==> src/rtl/waveform_readout_ctrl.sv <==
// Waveform readout controller: gates the trigger, waits for the capture window
// to close, then streams one checksummed frame per event to the UART.
module waveform_readout_ctrl #(
  parameter int         NSAMPLES = 32,
  parameter logic [7:0] SYNC0    = 8'hA5,
  parameter logic [7:0] SYNC1    = 8'h5A,
  parameter int         HOLDOFF  = 16
) (
  input  logic                        clk,
  input  logic                        rst_n,
  input  logic                        run_enable,
  input  logic                        trig_in,
  output logic                        trig_out,
  input  logic                        long_trigger,
  input  logic [31:0]                 pulse_height,
  output logic [$clog2(NSAMPLES)-1:0] wf_addr,
  input  logic [13:0]                 wf_data,
  output logic [7:0]                  tx_data,
  output logic                        tx_valid,
  input  logic                        tx_ready,
  output logic                        busy,
  output logic [7:0]                  event_count,
  output logic [15:0]                 drop_count,
  output logic [2:0]                  dbg_state
);

  localparam int              AW    = $clog2(NSAMPLES);
  localparam int              HW    = $clog2(HOLDOFF + 1);
  localparam logic [AW-1:0]   LAST  = AW'(NSAMPLES - 1);
  localparam logic [HW-1:0]   HLAST = HW'(HOLDOFF - 1);

  typedef enum logic [2:0] {
    ST_IDLE     = 3'd0,
    ST_CAPTURE  = 3'd1,
    ST_SEND_HDR = 3'd2,
    ST_SEND_PH  = 3'd3,
    ST_SEND_WF  = 3'd4,
    ST_SEND_CK  = 3'd5,
    ST_HOLDOFF  = 3'd6
  } state_t;

  state_t        state, state_next;
  logic          lt_prev, trig_prev;
  logic [31:0]   ph_reg;
  logic [7:0]    ck;
  logic [1:0]    idx;
  logic [AW-1:0] samp;
  logic          sub;
  logic [7:0]    wf_lo;
  logic [HW-1:0] hold_cnt;
  logic          lt_fall, drop_hit, xfer, ck_en;

  // Handshake: a byte moves when tx_valid & tx_ready; while stalled, tx_valid
  // stays high and tx_data is held because every source only advances on xfer.
  assign lt_fall   = lt_prev & ~long_trigger;
  assign drop_hit  = trig_in & ~trig_prev & ((state != ST_IDLE) | ~run_enable);
  assign xfer      = tx_valid & tx_ready;
  assign ck_en     = ((state == ST_SEND_HDR) && (idx == 2'd2)) ||
                     (state == ST_SEND_PH) || (state == ST_SEND_WF);
  assign trig_out  = trig_in & run_enable & (state == ST_IDLE);
  assign busy      = (state != ST_IDLE);
  assign dbg_state = state;

  always_ff @(posedge clk or negedge rst_n) begin
    if (!rst_n) state <= ST_IDLE;
    else        state <= state_next;
  end

  always_comb begin
    state_next = state;
    tx_valid   = 1'b0;
    tx_data    = 8'h00;
    case (state)
      ST_IDLE:    if (long_trigger) state_next = ST_CAPTURE;
      ST_CAPTURE: if (lt_fall) state_next = ST_SEND_HDR;
      ST_SEND_HDR: begin
        tx_valid = 1'b1;
        case (idx)
          2'd0:    tx_data = SYNC0;
          2'd1:    tx_data = SYNC1;
          default: tx_data = event_count;
        endcase
        if (tx_ready && idx == 2'd2) state_next = ST_SEND_PH;
      end
      ST_SEND_PH: begin
        tx_valid = 1'b1;
        case (idx)
          2'd0:    tx_data = ph_reg[31:24];
          2'd1:    tx_data = ph_reg[23:16];
          2'd2:    tx_data = ph_reg[15:8];
          default: tx_data = ph_reg[7:0];
        endcase
        if (tx_ready && idx == 2'd3) state_next = ST_SEND_WF;
      end
      ST_SEND_WF: begin
        tx_valid = 1'b1;
        tx_data  = sub ? wf_lo : {2'b00, wf_data[13:8]};
        if (tx_ready && sub && samp == LAST) state_next = ST_SEND_CK;
      end
      ST_SEND_CK: begin
        tx_valid = 1'b1;
        tx_data  = ck;
        if (tx_ready) state_next = ST_HOLDOFF;
      end
      ST_HOLDOFF: if (hold_cnt == HLAST) state_next = ST_IDLE;
      default:    state_next = ST_IDLE;
    endcase
  end

  always_ff @(posedge clk or negedge rst_n) begin
    if (!rst_n) begin
      lt_prev     <= 1'b0;
      trig_prev   <= 1'b0;
      ph_reg      <= '0;
      ck          <= '0;
      idx         <= '0;
      samp        <= '0;
      sub         <= 1'b0;
      wf_lo       <= '0;
      wf_addr     <= '0;
      hold_cnt    <= '0;
      event_count <= '0;
      drop_count  <= '0;
    end else begin
      lt_prev   <= long_trigger;
      trig_prev <= trig_in;
      if (drop_hit && drop_count != 16'hFFFF) drop_count <= drop_count + 16'd1;
      if (xfer && ck_en) ck <= ck + tx_data;
      case (state)
        ST_CAPTURE: if (lt_fall) begin
          ph_reg <= pulse_height;
          ck     <= '0;
          idx    <= '0;
          samp   <= '0;
          sub    <= 1'b0;
        end
        ST_SEND_HDR, ST_SEND_PH: if (xfer) begin
          idx <= (state == ST_SEND_HDR && idx == 2'd2) ? 2'd0 : idx + 2'd1;
        end
        ST_SEND_WF: if (xfer) begin
          // The low byte is parked in wf_lo so wf_addr can move to the next
          // sample while it waits, giving the RAM its read cycle.
          if (!sub) begin
            wf_lo <= wf_data[7:0];
            sub   <= 1'b1;
            if (samp != LAST) wf_addr <= samp + AW'(1);
          end else begin
            sub  <= 1'b0;
            samp <= samp + AW'(1);
          end
        end
        ST_SEND_CK: if (xfer) event_count <= event_count + 8'd1;
        ST_HOLDOFF: hold_cnt <= hold_cnt + HW'(1);
        default: ;
      endcase
      if (state_next == ST_IDLE) begin
        wf_addr  <= '0;
        hold_cnt <= '0;
      end
    end
  end

endmodule

==> config.mk <==
export PLATFORM = asap7
export DESIGN_NAME = waveform_readout_ctrl
export DESIGN_NICKNAME = d
export VERILOG_FILES = /design/src/rtl/waveform_readout_ctrl.sv
export SDC_FILE = /design/constraint.sdc
export NUM_CORES = 1
export LEC_CHECK = 0
export BUFFER_PORTS_ARGS = -buffer_cell BUFx2_ASAP7_75t_R
export CORE_ASPECT_RATIO = 1.25
export CORE_MARGIN = 2.5
export CORE_UTILIZATION = 25
export CORNER = BC
export DETAILED_ROUTE_END_ITERATION = 7
export PLACE_DENSITY = 0.49
export SKIP_CTS_REPAIR_TIMING = 1
export SLEW_MARGIN = 15
export SYNTH_ARGS = -nofsm -noshare
export SYNTH_HDL_FRONTEND = slang
export SYNTH_SLANG_ARGS = --single-unit
export TNS_END_PERCENT = 50
==> constraint.sdc <==
# times in ps, capacitances in fF
create_clock -name clk -period 880 [get_ports clk]
set_clock_uncertainty 15 [all_clocks]
set_input_delay 88 -clock clk [delete_from_list [all_inputs] [get_ports clk]]
set_output_delay 88 -clock clk [all_outputs]
set_load 1 [all_outputs]
==> results of run 1 <==
==> where the power goes <==
part           switching (mW)  internal (mW)
Clock                  0.0589         0.0403
Combinational           0.231          0.230
Sequential             0.0852          0.225
==> cell families after synthesis <==
kind of cell | count (synthesis)
compound gates | 166
fa+ha+maj | 2
buf+inv | 114
simple gates | 193
flops | 95
other cells | 1
xor+xnor | 24
==> synthesized netlist by cell type <==
cell type / count / area, sq um
AND4x1_ASAP7_75t_R: 7 / 0.714
OA31x2_ASAP7_75t_R: 1 / 0.219
AOI211x1_ASAP7_75t_R: 3 / 0.525
INVx5_ASAP7_75t_R: 1 / 0.102
BUFx12f_ASAP7_75t_R: 1 / 0.262
AND2x4_ASAP7_75t_R: 1 / 0.146
TIEHIx1_ASAP7_75t_R: 1 / 0.0437
OR2x2_ASAP7_75t_R: 11 / 0.962
AOI21x1_ASAP7_75t_R: 6 / 0.700
NAND2x1_ASAP7_75t_R: 37 / 3.24
AO221x1_ASAP7_75t_R: 3 / 0.437
OAI21x1_ASAP7_75t_R: 30 / 3.50
AO22x1_ASAP7_75t_R: 1 / 0.131
OA211x2_ASAP7_75t_R: 21 / 2.45
MAJx2_ASAP7_75t_R: 1 / 0.131
AND3x2_ASAP7_75t_R: 2 / 0.204
NOR2x1_ASAP7_75t_R: 35 / 3.06
AO32x1_ASAP7_75t_R: 7 / 0.816
AOI22x1_ASAP7_75t_R: 4 / 0.583
DFFASRHQNx1_ASAP7_75t_R: 95 / 36.0
XNOR2x2_ASAP7_75t_R: 21 / 3.37
FAx1_ASAP7_75t_R: 1 / 0.204
OA22x2_ASAP7_75t_R: 2 / 0.292
AND3x1_ASAP7_75t_R: 21 / 1.84
INVx4_ASAP7_75t_R: 1 / 0.0875
OA21x2_ASAP7_75t_R: 14 / 1.43
BUFx3_ASAP7_75t_R: 6 / 0.525
NAND3x1_ASAP7_75t_R: 2 / 0.321
BUFx6f_ASAP7_75t_R: 4 / 0.583
AO31x2_ASAP7_75t_R: 3 / 0.700
INVx3_ASAP7_75t_R: 1 / 0.0729
AO222x2_ASAP7_75t_R: 1 / 0.175
OR5x1_ASAP7_75t_R: 1 / 0.117
AO21x1_ASAP7_75t_R: 62 / 5.42
AND2x2_ASAP7_75t_R: 33 / 2.89
INVx1_ASAP7_75t_R: 75 / 3.28
OAI22x1_ASAP7_75t_R: 3 / 0.437
OR4x1_ASAP7_75t_R: 14 / 1.43
BUFx2_ASAP7_75t_R: 25 / 1.82
XOR2x2_ASAP7_75t_R: 3 / 0.481
AOI221x1_ASAP7_75t_R: 5 / 1.02
OR3x1_ASAP7_75t_R: 29 / 2.54
==> worst max-delay path by stage <==
stage / from / endpoint / slack [ps] / cells after the start
2_1_floorplan: wf_data[8] / ck[6] / 538 / 11
3_3_place_gp: idx[0] / ck[6] / 420 / 11
3_5_place_dp: idx[0] / ck[6] / 420 / 11
4_1_cts: idx[0] / tx_data[5] / 404 / 6
5_1_grt: idx[0] / tx_data[5] / 393 / 6
6_report: idx[0] / tx_data[5] / 411 / 6
==> area by class of cell <==
| type | instances | area (sq um) | share of cell area, % |
|---|---|---|---|
| timing repair buffer | 96 | 7.03 | 7.23 |
| sequential | 95 | 36.0 | 37.0 |
| clock buffer | 11 | 1.33 | 1.36 |
| clock inverter | 4 | 0.350 | 0.360 |
| tie | 95 | 4.16 | 4.27 |
| inverter | 78 | 3.54 | 3.64 |
| multi-input combinational | 385 | 40.5 | 41.6 |
| tap | 148 | 4.32 | 4.44 |
==> layer usage <==
metal	vias to the layer above	share of wire [%]
M7	-	0
M6	0	0
M5	0	6.0
M4	77	9.7
M3	233	47
M2	3295	37
M1	2242	-
==> cell usage in the layout, fill, tap and decap left out, drive strengths merged <==
cell type / count
BUF: 107
DFFASRHQN: 95
TIEHI: 95
INV: 82
AO21: 62
NAND2: 37
NOR2: 35
AND2: 34
OAI21: 30
OR3: 29
AND3: 23
OA211: 21
XNOR2: 21
OA21: 14
OR4: 14
OR2: 11
AO32: 7
AND4: 7
AOI21: 6
AOI221: 5
AOI22: 4
AO221: 3
XOR2: 3
AOI211: 3
AO31: 3
OAI22: 3
OA22: 2
NAND3: 2
AO22: 1
OA31: 1
AO222: 1
OR5: 1
MAJ: 1
FA: 1
==> results.rst, run 1 <==
.. list-table::
   :header-rows: 1

   * - Metric
     - Value
   * - Synthesized-area fraction occupied by adder cells
     - 0.403%
   * - M3 wire length
     - a little under 1000 um
   * - Wirelength, routed
     - 2070 um
   * - Maximum fanout along the worst path
     - 38
   * - Worst setup slack for register-to-register paths
     - 419 ps
   * - PD cells
     - 8950 mW/mm^2
   * - Slew at the pin closest to its max-slew limit
     - ~230 ps
   * - Setup crit end kind
     - output pin
   * - Normalized max-slew margin
     - 28.7%
   * - Count of state elements after synthesis
     - 95
   * - Final cycle utilization of the critical path
     - 53.3%
   * - Share of the synthesized area in compound gates (AO/OA/AOI/OAI)
     - 22.6%
   * - Startpoint of the lowest-slack hold path
     - trig_in
   * - Post-DP Area
     - approximately 96 sq um
   * - Final critical delay including setup and external delays
     - 469 ps
   * - CTS Buf Count
     - 9
   * - Leakage power figure
     - 47.8 nW
   * - Simple-gate share of the synthesized area
     - 21.0%
   * - Antenna diode count
     - 0
   * - Number of filler cells placed in the layout
     - 1617
   * - Placed wire-length estimate
     - roughly 1600 um
   * - Vert. Die Dim
     - 25.4 um
   * - Clock tree root buffer cell
     - BUFx4_ASAP7_75t_R
   * - Register clock-pin slew on the reported worst setup and hold paths
     - 23 ps
   * - Wire length of the first global-routing pass
     - about 3100 um
   * - Count of distinct cell types in the synthesized netlist
     - 42
   * - Cell count after placement
     - 897
   * - Largest stage delay on the critical path
     - ~130 ps
   * - DRC viols
     - 0
   * - Unrepaired setup endpoints after global routing
     - no
   * - Hold depth
     - 1
   * - Number of global-route vias before repair
     - about 5300
   * - Later-pin clock latency in the skew report
     - 52 ps
   * - I/O pin count
     - 95
   * - Area overhead of the layout relative to synthesis
     - 16.7%
   * - Die Outline Area
     - 542 sq um
   * - Final setup slack of the worst path
     - 411 ps
   * - M4 layer wire length in the routed design
     - 201 um
   * - Total power
     - between 0.8 and 0.9 mW
   * - Number of vias in the routed layout
     - 5847
   * - Routing layer with the top usage in global route
     - M2
   * - Bufs and invs on worst path
     - 2
   * - DRT M2 WL
     - approximately 760 um
   * - Largest family of logic cells by synthesized area
     - compound AO/OA/AOI/OAI gates
   * - Status
     - complete, no violations
   * - Sink of the worst hold path
     - trig_prev
   * - Arrival time of data at the critical path endpoint
     - about 370 ps
   * - Clock net sink count
     - 95
   * - Post-Route Hold Slack
     - 20.9 ps
   * - Average wire length per cell after detail routing
     - 2.27 um
   * - Post-layout net count
     - 813
   * - DP Worst Slack
     - about 420 ps
   * - Launching element type of the critical path
     - flip-flop
   * - Largest register FFs
     - 32
   * - Starting density of the core
     - 25.6%
   * - Post-route design area
     - between 90 and 100 sq um
   * - CTS H-tree depth
     - 3
   * - Pin count of the biggest net entering global routing
     - 49
   * - Startpoint of the worst register-to-register path
     - idx[0]
   * - Number of hold violations in the final report
     - 0
   * - Family with the most delay on the worst path
     - flip-flops
   * - Placer congestion estimate
     - about 0.52
   * - Final cell utilization of the core
     - between 20 and 30%
   * - Critical Path RT
     - 777 ps
   * - Number of failing setup endpoints in the final timing report
     - 0
   * - Floorplan Core Area
     - 325 sq um
   * - Row count
     - 74
   * - Fraction of M4 tracks used by global routing
     - about 2.3%
   * - Final-report max-slew violation count
     - 0
   * - Per-cell via count in the routed design
     - 6.41
   * - Congestion Overflow GR
     - 0
   * - M3 capacity usage during global routing
     - 8.80%
   * - Number of DRC markers in iteration 0
     - about 160
   * - Share of the yosys chip area belonging to registers
     - 43.2%
   * - Xor/xnor cell area share of the yosys netlist
     - 4.62%
   * - Total Negative Setup Slacks
     - 0 ps
   * - First-pass iteration count of the detailed router
     - 4
   * - Post-Syn Area
     - 83.3 sq um
   * - Max cap viols
     - 0
   * - Maximum clock rate
     - 2130 MHz
   * - Fraction of layout cells with a size suffix above 1
     - 29.8%
   * - GRT M2 Usage
     - 9.14%
   * - Worst hold-check path type
     - in -> reg
   * - Synthesis warning total
     - 1
   * - Capturing point of the worst reg2reg path
     - ck[6]
   * - Layout Cells excl Fill
     - 912
   * - Critical path cell sequence
     - NAND2x1, OAI21x1, AO32x1, AOI211x1, INVx1, BUFx2
   * - Antenna viol nets, final
     - 0
   * - Clock tree from TritonCTS
     - done
   * - Die Wd
     - 21.3 um
   * - Max clock buf depth
     - 2
   * - VDD IR max
     - 2.08 mV
   * - Crit path kind
     - reg -> out
   * - Instance count of the mapped netlist
     - between 500 and 600
   * - Cells on worst reg2reg path
     - 11
   * - Mean post-synth cell area
     - 0.140 sq um
   * - Number of port buffers
     - 94
   * - CP max stage cell
     - DFFASRHQNx1_ASAP7_75t_R
   * - All-Layer GR Usage
     - 4.57%
No activity file was read; power rests on OpenSTA's default activity.
==> run 2: changes to the inputs <==
--- a/config.mk
+++ b/config.mk
@@ -11,7 +11,7 @@
 export CORE_UTILIZATION = 25
 export CORNER = BC
 export DETAILED_ROUTE_END_ITERATION = 7
-export PLACE_DENSITY = 0.49
+export PLACE_DENSITY = 0.51
 export SKIP_CTS_REPAIR_TIMING = 1
 export SLEW_MARGIN = 15
 export SYNTH_ARGS = -nofsm -noshare
==> constraint.sdc (replaced) <==
# times in ps, capacitances in fF
create_clock -name clk -period 400 [get_ports clk]
set_clock_uncertainty 15 [all_clocks]
set_input_delay 40 -clock clk [delete_from_list [all_inputs] [get_ports clk]]
set_output_delay 40 -clock clk [all_outputs]
set_load 1 [all_outputs]
==> run 2 against run 1 <==
Net effect: critical path depth grew 5; sequential share of layout area fell by 2.3 points; sequential cell count unchanged; largest cell class unchanged; largest power group unchanged.
==> results.rst, run 2 (synthesis results as in run 1) <==
.. list-table::
   :header-rows: 1

   * - Metric
     - Value
   * - Status
     - complete, no violations (unchanged)
   * - Slew at the pin closest to its max-slew limit
     - 133 ps (was 228 ps)
   * - PD cells
     - 18900 mW/mm^2 (was 8950 mW/mm^2)
   * - Max clock buf depth
     - 2 (unchanged)
   * - Setup crit end kind
     - flip-flop (was output pin)
   * - Arrival time of data at the critical path endpoint
     - 387 ps (was 366 ps)
   * - Clock tree root buffer cell
     - BUFx4_ASAP7_75t_R (unchanged)
   * - Die Outline Area
     - 542 sq um (unchanged)
   * - All-Layer GR Usage
     - 4.58% (was 4.57%)
   * - Final setup slack of the worst path
     - 36.8 ps (was 411 ps)
   * - Number of port buffers
     - 94 (unchanged)
   * - Later-pin clock latency in the skew report
     - 52 ps (about the same)
   * - Max cap viols
     - 0 (unchanged)
   * - Pin count of the biggest net entering global routing
     - 48 (was 49)
   * - Number of vias in the routed layout
     - 6099 (was 5847)
   * - Final cycle utilization of the critical path
     - between 90% and 100%
   * - CTS Buf Count
     - 9 (unchanged)
   * - Register clock-pin slew on the reported worst setup and hold paths
     - 23 ps (about the same)
   * - Per-cell via count in the routed design
     - 6.15 (was 6.41)
   * - Final-report max-slew violation count
     - 0 (unchanged)
   * - Maximum clock rate
     - 2750 MHz
   * - Antenna diode count
     - 0 (unchanged)
   * - VDD IR max
     - 3.75 mV (was 2.08 mV)
   * - Normalized max-slew margin
     - 58.6% (was 28.7%)
   * - Number of hold violations in the final report
     - 0 (unchanged)
   * - CTS H-tree depth
     - 3 (unchanged)
   * - Number of filler cells placed in the layout
     - 1607 (was 1617)
   * - Multi-input combinational cell area
     - 40.5 sq um (unchanged)
   * - DP Worst Slack
     - 41.1 ps (was 420 ps)
   * - Total Negative Setup Slacks
     - 0 ps (unchanged)
   * - Launching element type of the critical path
     - flip-flop (unchanged)
   * - Worst hold-check path type
     - in -> reg (unchanged)
   * - I/O pin count
     - 95 (unchanged)
   * - Unrepaired setup endpoints after global routing
     - no (unchanged)
   * - Number of global-route vias before repair
     - 5372 (was 5296)
   * - Post-DP Area
     - 96.3 sq um (was 95.5 sq um)
   * - Number of failing setup endpoints in the final timing report
     - 0 (unchanged)
   * - First-pass iteration count of the detailed router
     - 4 (unchanged)
   * - Cell count after placement
     - 905 (was 897)
   * - Clock net sink count
     - 95 (unchanged)
   * - Combined flip-flop and latch cell area
     - 36.0 sq um (unchanged)
   * - Row count
     - 74 (unchanged)
   * - Antenna viol nets, final
     - 0 (unchanged)
   * - Leakage power figure
     - 52.0 nW (was 47.8 nW)
   * - Floorplan Core Area
     - 325 sq um (unchanged)
   * - Fraction of layout cells with a size suffix above 1
     - 36.5% (was 29.8%)
   * - Placer congestion estimate
     - 0.527 (was 0.518)
   * - Layout Cells excl Fill
     - 992 (was 912)
   * - Most frequent cells in the layout
     - BUFx2_ASAP7_75t_R (165), DFFASRHQNx1_ASAP7_75t_R (95), TIEHIx1_ASAP7_75t_R (95) (was DFFASRHQNx1_ASAP7_75t_R (95), TIEHIx1_ASAP7_75t_R (95), BUFx2_ASAP7_75t_R (94))
   * - Post-layout net count
     - 892 (was 813)
   * - Final critical delay including setup and external delays
     - 363 ps
   * - Post-route design area
     - 104 sq um (was 97.2 sq um)
   * - Critical Path RT
     - 424 ps (was 777 ps)
   * - Die Wd
     - 21.3 um (unchanged)
   * - Placed wire-length estimate
     - 1640 um (was 1610 um)
   * - Congestion Overflow GR
     - 0 (unchanged)
   * - DRC viols
     - 0 (unchanged)
   * - Wirelength, routed
     - 2120 um (was 2070 um)
   * - Crit path kind
     - reg -> reg (was reg -> out)
   * - Post-Route Hold Slack
     - 6.66 ps (was 20.9 ps)
   * - Total power
     - 1.96 mW (was 0.870 mW)
   * - Maximum fanout along the worst path
     - 11 (was 38)
   * - Wire length of the first global-routing pass
     - 3060 um (about the same)
   * - Largest register FFs
     - 32 (unchanged)
   * - Average wire length per cell after detail routing
     - 2.13 um (was 2.27 um)
   * - Number of DRC markers in iteration 0
     - 166 (was 157)
   * - Most common library cell in the layout ignoring fill and taps
     - BUFx2_ASAP7_75t_R
   * - Vert. Die Dim
     - 25.4 um (unchanged)
   * - Starting density of the core
     - 25.6% (unchanged)
   * - Clock tree from TritonCTS
     - done (unchanged)
   * - Area overhead of the layout relative to synthesis
     - 24.5% (was 16.7%)
   * - Final cell utilization of the core
     - 31.9% (was 29.9%)
-- run 2: cell count changes in the layout (fill, tap and decap cells not counted), sizes merged --
| cell | change |
|---|---|
| INV | -1 |
| CKINVDC | +1 |
| BUF | +80 |
-- run 2: final timing paths --
kind / depth (start not counted) / start / to / slack, ps
worst max register to register: 11 / dbg_state[2] / ck[6] / 37
worst min-delay path: 4 / pulse_height[11] / ph_reg[11] / 7
worst max-delay path: 11 / dbg_state[2] / ck[6] / 37
min in group asynchronous: 4 / rst_n / ph_reg[19] / 12
worst min register to register: 1 / drop_count[15] / drop_count[15] / 25
max in group asynchronous: 4 / rst_n / drop_count[5] / 325
-- run 2: power by group --
group          switching, mW  internal (mW)
Sequential             0.131          0.494
Combinational          0.574          0.520
Clock                  0.134          0.107
-- run 2: final cells by class --
class,count,share of cell area (%)
Sequential cell,95,34.7
Clock buffer,12,1.50
Tap cell,148,4.16
Multi-Input combinational cell,385,39.0
Timing Repair Buffer,175,12.6
Tie cell,95,4.01
Inverter,78,3.42
Clock inverter,4,0.577
-- run 2: worst max-delay path: stages (launching register included) --
cell	delay [ps]
DFFASRHQNx1_ASAP7_75t_R	75
INVx5_ASAP7_75t_R	17
AND3x2_ASAP7_75t_R	33
AO32x1_ASAP7_75t_R	25
OA31x2_ASAP7_75t_R	29
FAx1_ASAP7_75t_R	26
AO21x1_ASAP7_75t_R	25
AO222x2_ASAP7_75t_R	31
AO32x1_ASAP7_75t_R	21
XNOR2x2_ASAP7_75t_R	22
OR3x1_ASAP7_75t_R	12
AND3x1_ASAP7_75t_R	17
-- run 2: per-layer routing --
metal / GRT usage (%) / up-vias / wire length (um)
M5: 2.02 / 0 / 101
M1: - / 2401 / -
M2: 9.19 / 3376 / 818
M6: 0 / 0 / 0
M4: 2.45 / 76 / 167
M3: 8.84 / 246 / 1030
M7: 0 / - / 0
==> run 3: changes to the inputs <==
--- a/config.mk
+++ b/config.mk
@@ -11,7 +11,7 @@
 export CORE_UTILIZATION = 25
 export CORNER = BC
 export DETAILED_ROUTE_END_ITERATION = 7
-export PLACE_DENSITY = 0.51
+export PLACE_DENSITY = 0.49
 export SKIP_CTS_REPAIR_TIMING = 1
 export SLEW_MARGIN = 15
 export SYNTH_ARGS = -nofsm -noshare
==> constraint.sdc (replaced) <==
# times in ps, capacitances in fF
create_clock -name clk -period 454 [get_ports clk]
set_clock_uncertainty 15 [all_clocks]
set_input_delay 45.4 -clock clk [delete_from_list [all_inputs] [get_ports clk]]
set_output_delay 45.4 -clock clk [all_outputs]
set_load 1 [all_outputs]
==> run 3 against run 2 <==
Net effect: sequential cell count unchanged; first-iteration DRC count up 1.2%; via count is 0.75% higher; global-route usage up 0.052 points; sequential share of layout area is 0.29 points higher; worst hold slack worse by 4.6 ps; power decreased by 13%; non-clock buffer count shrank 8.
==> results.rst, run 3 (synthesis results as in run 1) <==
.. list-table::
   :header-rows: 1

   * - Metric
     - Value
   * - Cell count after placement
     - 901 (was 905)
   * - Congestion Overflow GR
     - 0 (unchanged)
   * - Total power
     - 1.71 mW (was 1.96 mW)
   * - Startpoint of the worst register-to-register path
     - dbg_state[1] (was dbg_state[2])
   * - Net switching power of the design
     - 0.732 mW (was 0.839 mW)
   * - Antenna viol nets, final
     - 0 (unchanged)
   * - Floorplan Core Area
     - 325 sq um (unchanged)
   * - Share of power burned in the clock network
     - 11.7% (was 12.3%)
   * - Net Sw Frac
     - 42.9% (was 42.8%)
   * - Status
     - complete, no violations (unchanged)
   * - Fraction of layout cells with a size suffix above 1
     - 35.8% (was 36.5%)
   * - Slew at the pin closest to its max-slew limit
     - 174 ps (was 133 ps)
   * - Post-layout net count
     - 884 (was 892)
   * - Combinational share of power
     - 55.7% (was 55.8%)
   * - Final-report max-slew violation count
     - 0 (unchanged)
   * - Clock tree root buffer cell
     - BUFx4_ASAP7_75t_R (unchanged)
   * - Placed wire-length estimate
     - 1640 um (about the same)
   * - Layout Cells excl Fill
     - 983 (was 992)
   * - Area overhead of the layout relative to synthesis
     - 23.5% (was 24.5%)
   * - Placer congestion estimate
     - 0.529 (was 0.527)
   * - Later-pin clock latency in the skew report
     - 52 ps (about the same)
   * - Normalized max-slew margin
     - 45.5% (was 58.6%)
   * - Setup crit end kind
     - flip-flop (unchanged)
   * - Number of hold violations in the final report
     - 0 (unchanged)
   * - Final setup slack of the worst path
     - 65.0 ps (was 36.8 ps)
   * - Register clock-pin slew on the reported worst setup and hold paths
     - 21 ps (was 23 ps)
   * - Number of vias in the routed layout
     - 6145 (was 6099)
   * - Leakage power figure
     - 51.3 nW (was 52.0 nW)
   * - Internal cell power
     - 0.974 mW (was 1.12 mW)
   * - Crit path kind
     - reg -> reg (unchanged)
   * - Antenna diode count
     - 0 (unchanged)
   * - Worst setup slack for register-to-register paths
     - 65 ps (was 37 ps)
   * - DRC viols
     - 0 (unchanged)
   * - Critical Path RT
     - 477 ps (was 424 ps)
   * - DP Worst Slack
     - 69.4 ps (was 41.1 ps)
   * - Most common library cell in the layout ignoring fill and taps
     - BUFx2_ASAP7_75t_R (unchanged)
   * - Number of filler cells placed in the layout
     - 1598 (was 1607)
   * - CTS Buf Count
     - 9 (unchanged)
   * - Max clock buf depth
     - 2 (unchanged)
   * - Combined flip-flop and latch cell area
     - 36.0 sq um (unchanged)
   * - Relative contribution of sequential cells to total power
     - 32.6% (was 31.9%)
   * - Cells on worst reg2reg path
     - 11 (unchanged)
   * - Maximum clock rate
     - 2570 MHz (was 2750 MHz)
   * - Starting density of the core
     - 25.6% (unchanged)
   * - Final cycle utilization of the critical path
     - 85.7% (was 90.8%)
   * - Wirelength, routed
     - 2100 um (was 2120 um)
   * - Row count
     - 74 (unchanged)
   * - PD cells
     - 16600 mW/mm^2 (was 18900 mW/mm^2)
   * - Number of DRC markers in iteration 0
     - 168 (was 166)
   * - VDD IR max
     - 3.90 mV (was 3.75 mV)
   * - Number of failing setup endpoints in the final timing report
     - 0 (unchanged)
   * - First-pass iteration count of the detailed router
     - 4 (unchanged)
   * - Multi-input combinational cell area
     - 40.5 sq um (unchanged)
   * - Number of port buffers
     - 94 (unchanged)
   * - Final critical delay including setup and external delays
     - 389 ps (was 363 ps)
   * - Clock net sink count
     - 95 (unchanged)
   * - Wire length of the first global-routing pass
     - 3100 um (was 3060 um)
   * - Unrepaired setup endpoints after global routing
     - no (unchanged)
   * - Capturing point of the worst reg2reg path
     - ck[6] (unchanged)
   * - Number of global-route vias before repair
     - 5470 (was 5372)
   * - CTS H-tree depth
     - 3 (unchanged)
   * - Launching element type of the critical path
     - flip-flop (unchanged)
   * - I/O pin count
     - 95 (unchanged)
   * - Worst hold-check path type
     - in -> async (was in -> reg)
   * - All-Layer GR Usage
     - 4.64% (was 4.58%)
   * - Per-cell via count in the routed design
     - 6.25 (was 6.15)
   * - Maximum fanout along the worst path
     - 13 (was 11)
   * - Pin count of the biggest net entering global routing
     - 54 (was 48)
   * - Largest register FFs
     - 32 (unchanged)
   * - Clock tree from TritonCTS
     - done (unchanged)
   * - Vert. Die Dim
     - 25.4 um (unchanged)
   * - Arrival time of data at the critical path endpoint
     - 412 ps (was 387 ps)
   * - Die Wd
     - 21.3 um (unchanged)
   * - Die Outline Area
     - 542 sq um (unchanged)
   * - Average wire length per cell after detail routing
     - 2.13 um (about the same)
   * - Total Negative Setup Slacks
     - 0 ps (unchanged)
   * - Max cap viols
     - 0 (unchanged)
   * - Most frequent cells in the layout
     - BUFx2_ASAP7_75t_R (161), DFFASRHQNx1_ASAP7_75t_R (95), TIEHIx1_ASAP7_75t_R (95) (was BUFx2_ASAP7_75t_R (165), DFFASRHQNx1_ASAP7_75t_R (95), TIEHIx1_ASAP7_75t_R (95))
-- run 3: cell count changes in the layout (fill, tap and decap cells not counted), sizes merged --
cell | previous run | this run
INV | 81 | 80
BUF | 187 | 179
-- run 3: worst max path at each step --
stage                     endpoint         start
after CTS                    ck[6]  dbg_state[1]
after global placement       ck[6]  dbg_state[1]
after global routing         ck[6]  dbg_state[1]
final                        ck[6]  dbg_state[1]
after floorplan              ck[6]  dbg_state[2]
after detailed placement     ck[6]  dbg_state[1]
-- run 3: worst max-delay path, cell delays in order (launching register included) --
cell and delay [ps]:
DFFASRHQNx1_ASAP7_75t_R 75, INVx3_ASAP7_75t_R 25, AND3x1_ASAP7_75t_R 47, OA21x2_ASAP7_75t_R 25, OA31x2_ASAP7_75t_R 28, FAx1_ASAP7_75t_R 27
AO21x1_ASAP7_75t_R 26, AO222x2_ASAP7_75t_R 31, AO32x1_ASAP7_75t_R 21, XNOR2x2_ASAP7_75t_R 23, OR3x1_ASAP7_75t_R 13, AND3x1_ASAP7_75t_R 17
-- run 3: area by class of cell --
cell class	count	share of cell area, %
clock buffers	12	1.46
clock inverters	3	0.482
inverters	78	3.45
multi-input cells	385	39.4
flip-flops and latches	95	35.0
well taps	148	4.20
tie cells	95	4.04
repair buffers	167	12.0
-- run 3: metrics by stage --
stage,util [%],instance area [sq um],hold slack [ps]
4_1_cts,30.2,97.9,-27.4
6_report,31.7,103,2.07
3_3_place_gp,29.5,95.9,25.5
5_1_grt,31.7,103,0.319
2_1_floorplan,-,87.4,13.5
3_5_place_dp,29.5,95.9,26.1
-- run 3: power groups by stage --
stage	registers (mW)	logic (mW)	clock network, mW
after detailed placement	0.565	0.949	0
after floorplan	0.528	0.853	0
after global routing	0.564	1.01	0.214
final	0.555	0.951	0.200
after CTS	0.556	0.950	0.204
after global placement	0.565	0.948	0
-- run 3: routing by layer --
layer / up-vias / routed length [um] / track usage, %
M1: 2384 / - / -
M4: 66 / 173 / 2.51
M7: - / 0 / 0
M2: 3461 / 801 / 9.26
M3: 234 / 1020 / 8.82
M6: 0 / 0 / 0
M5: 0 / 106 / 2.23
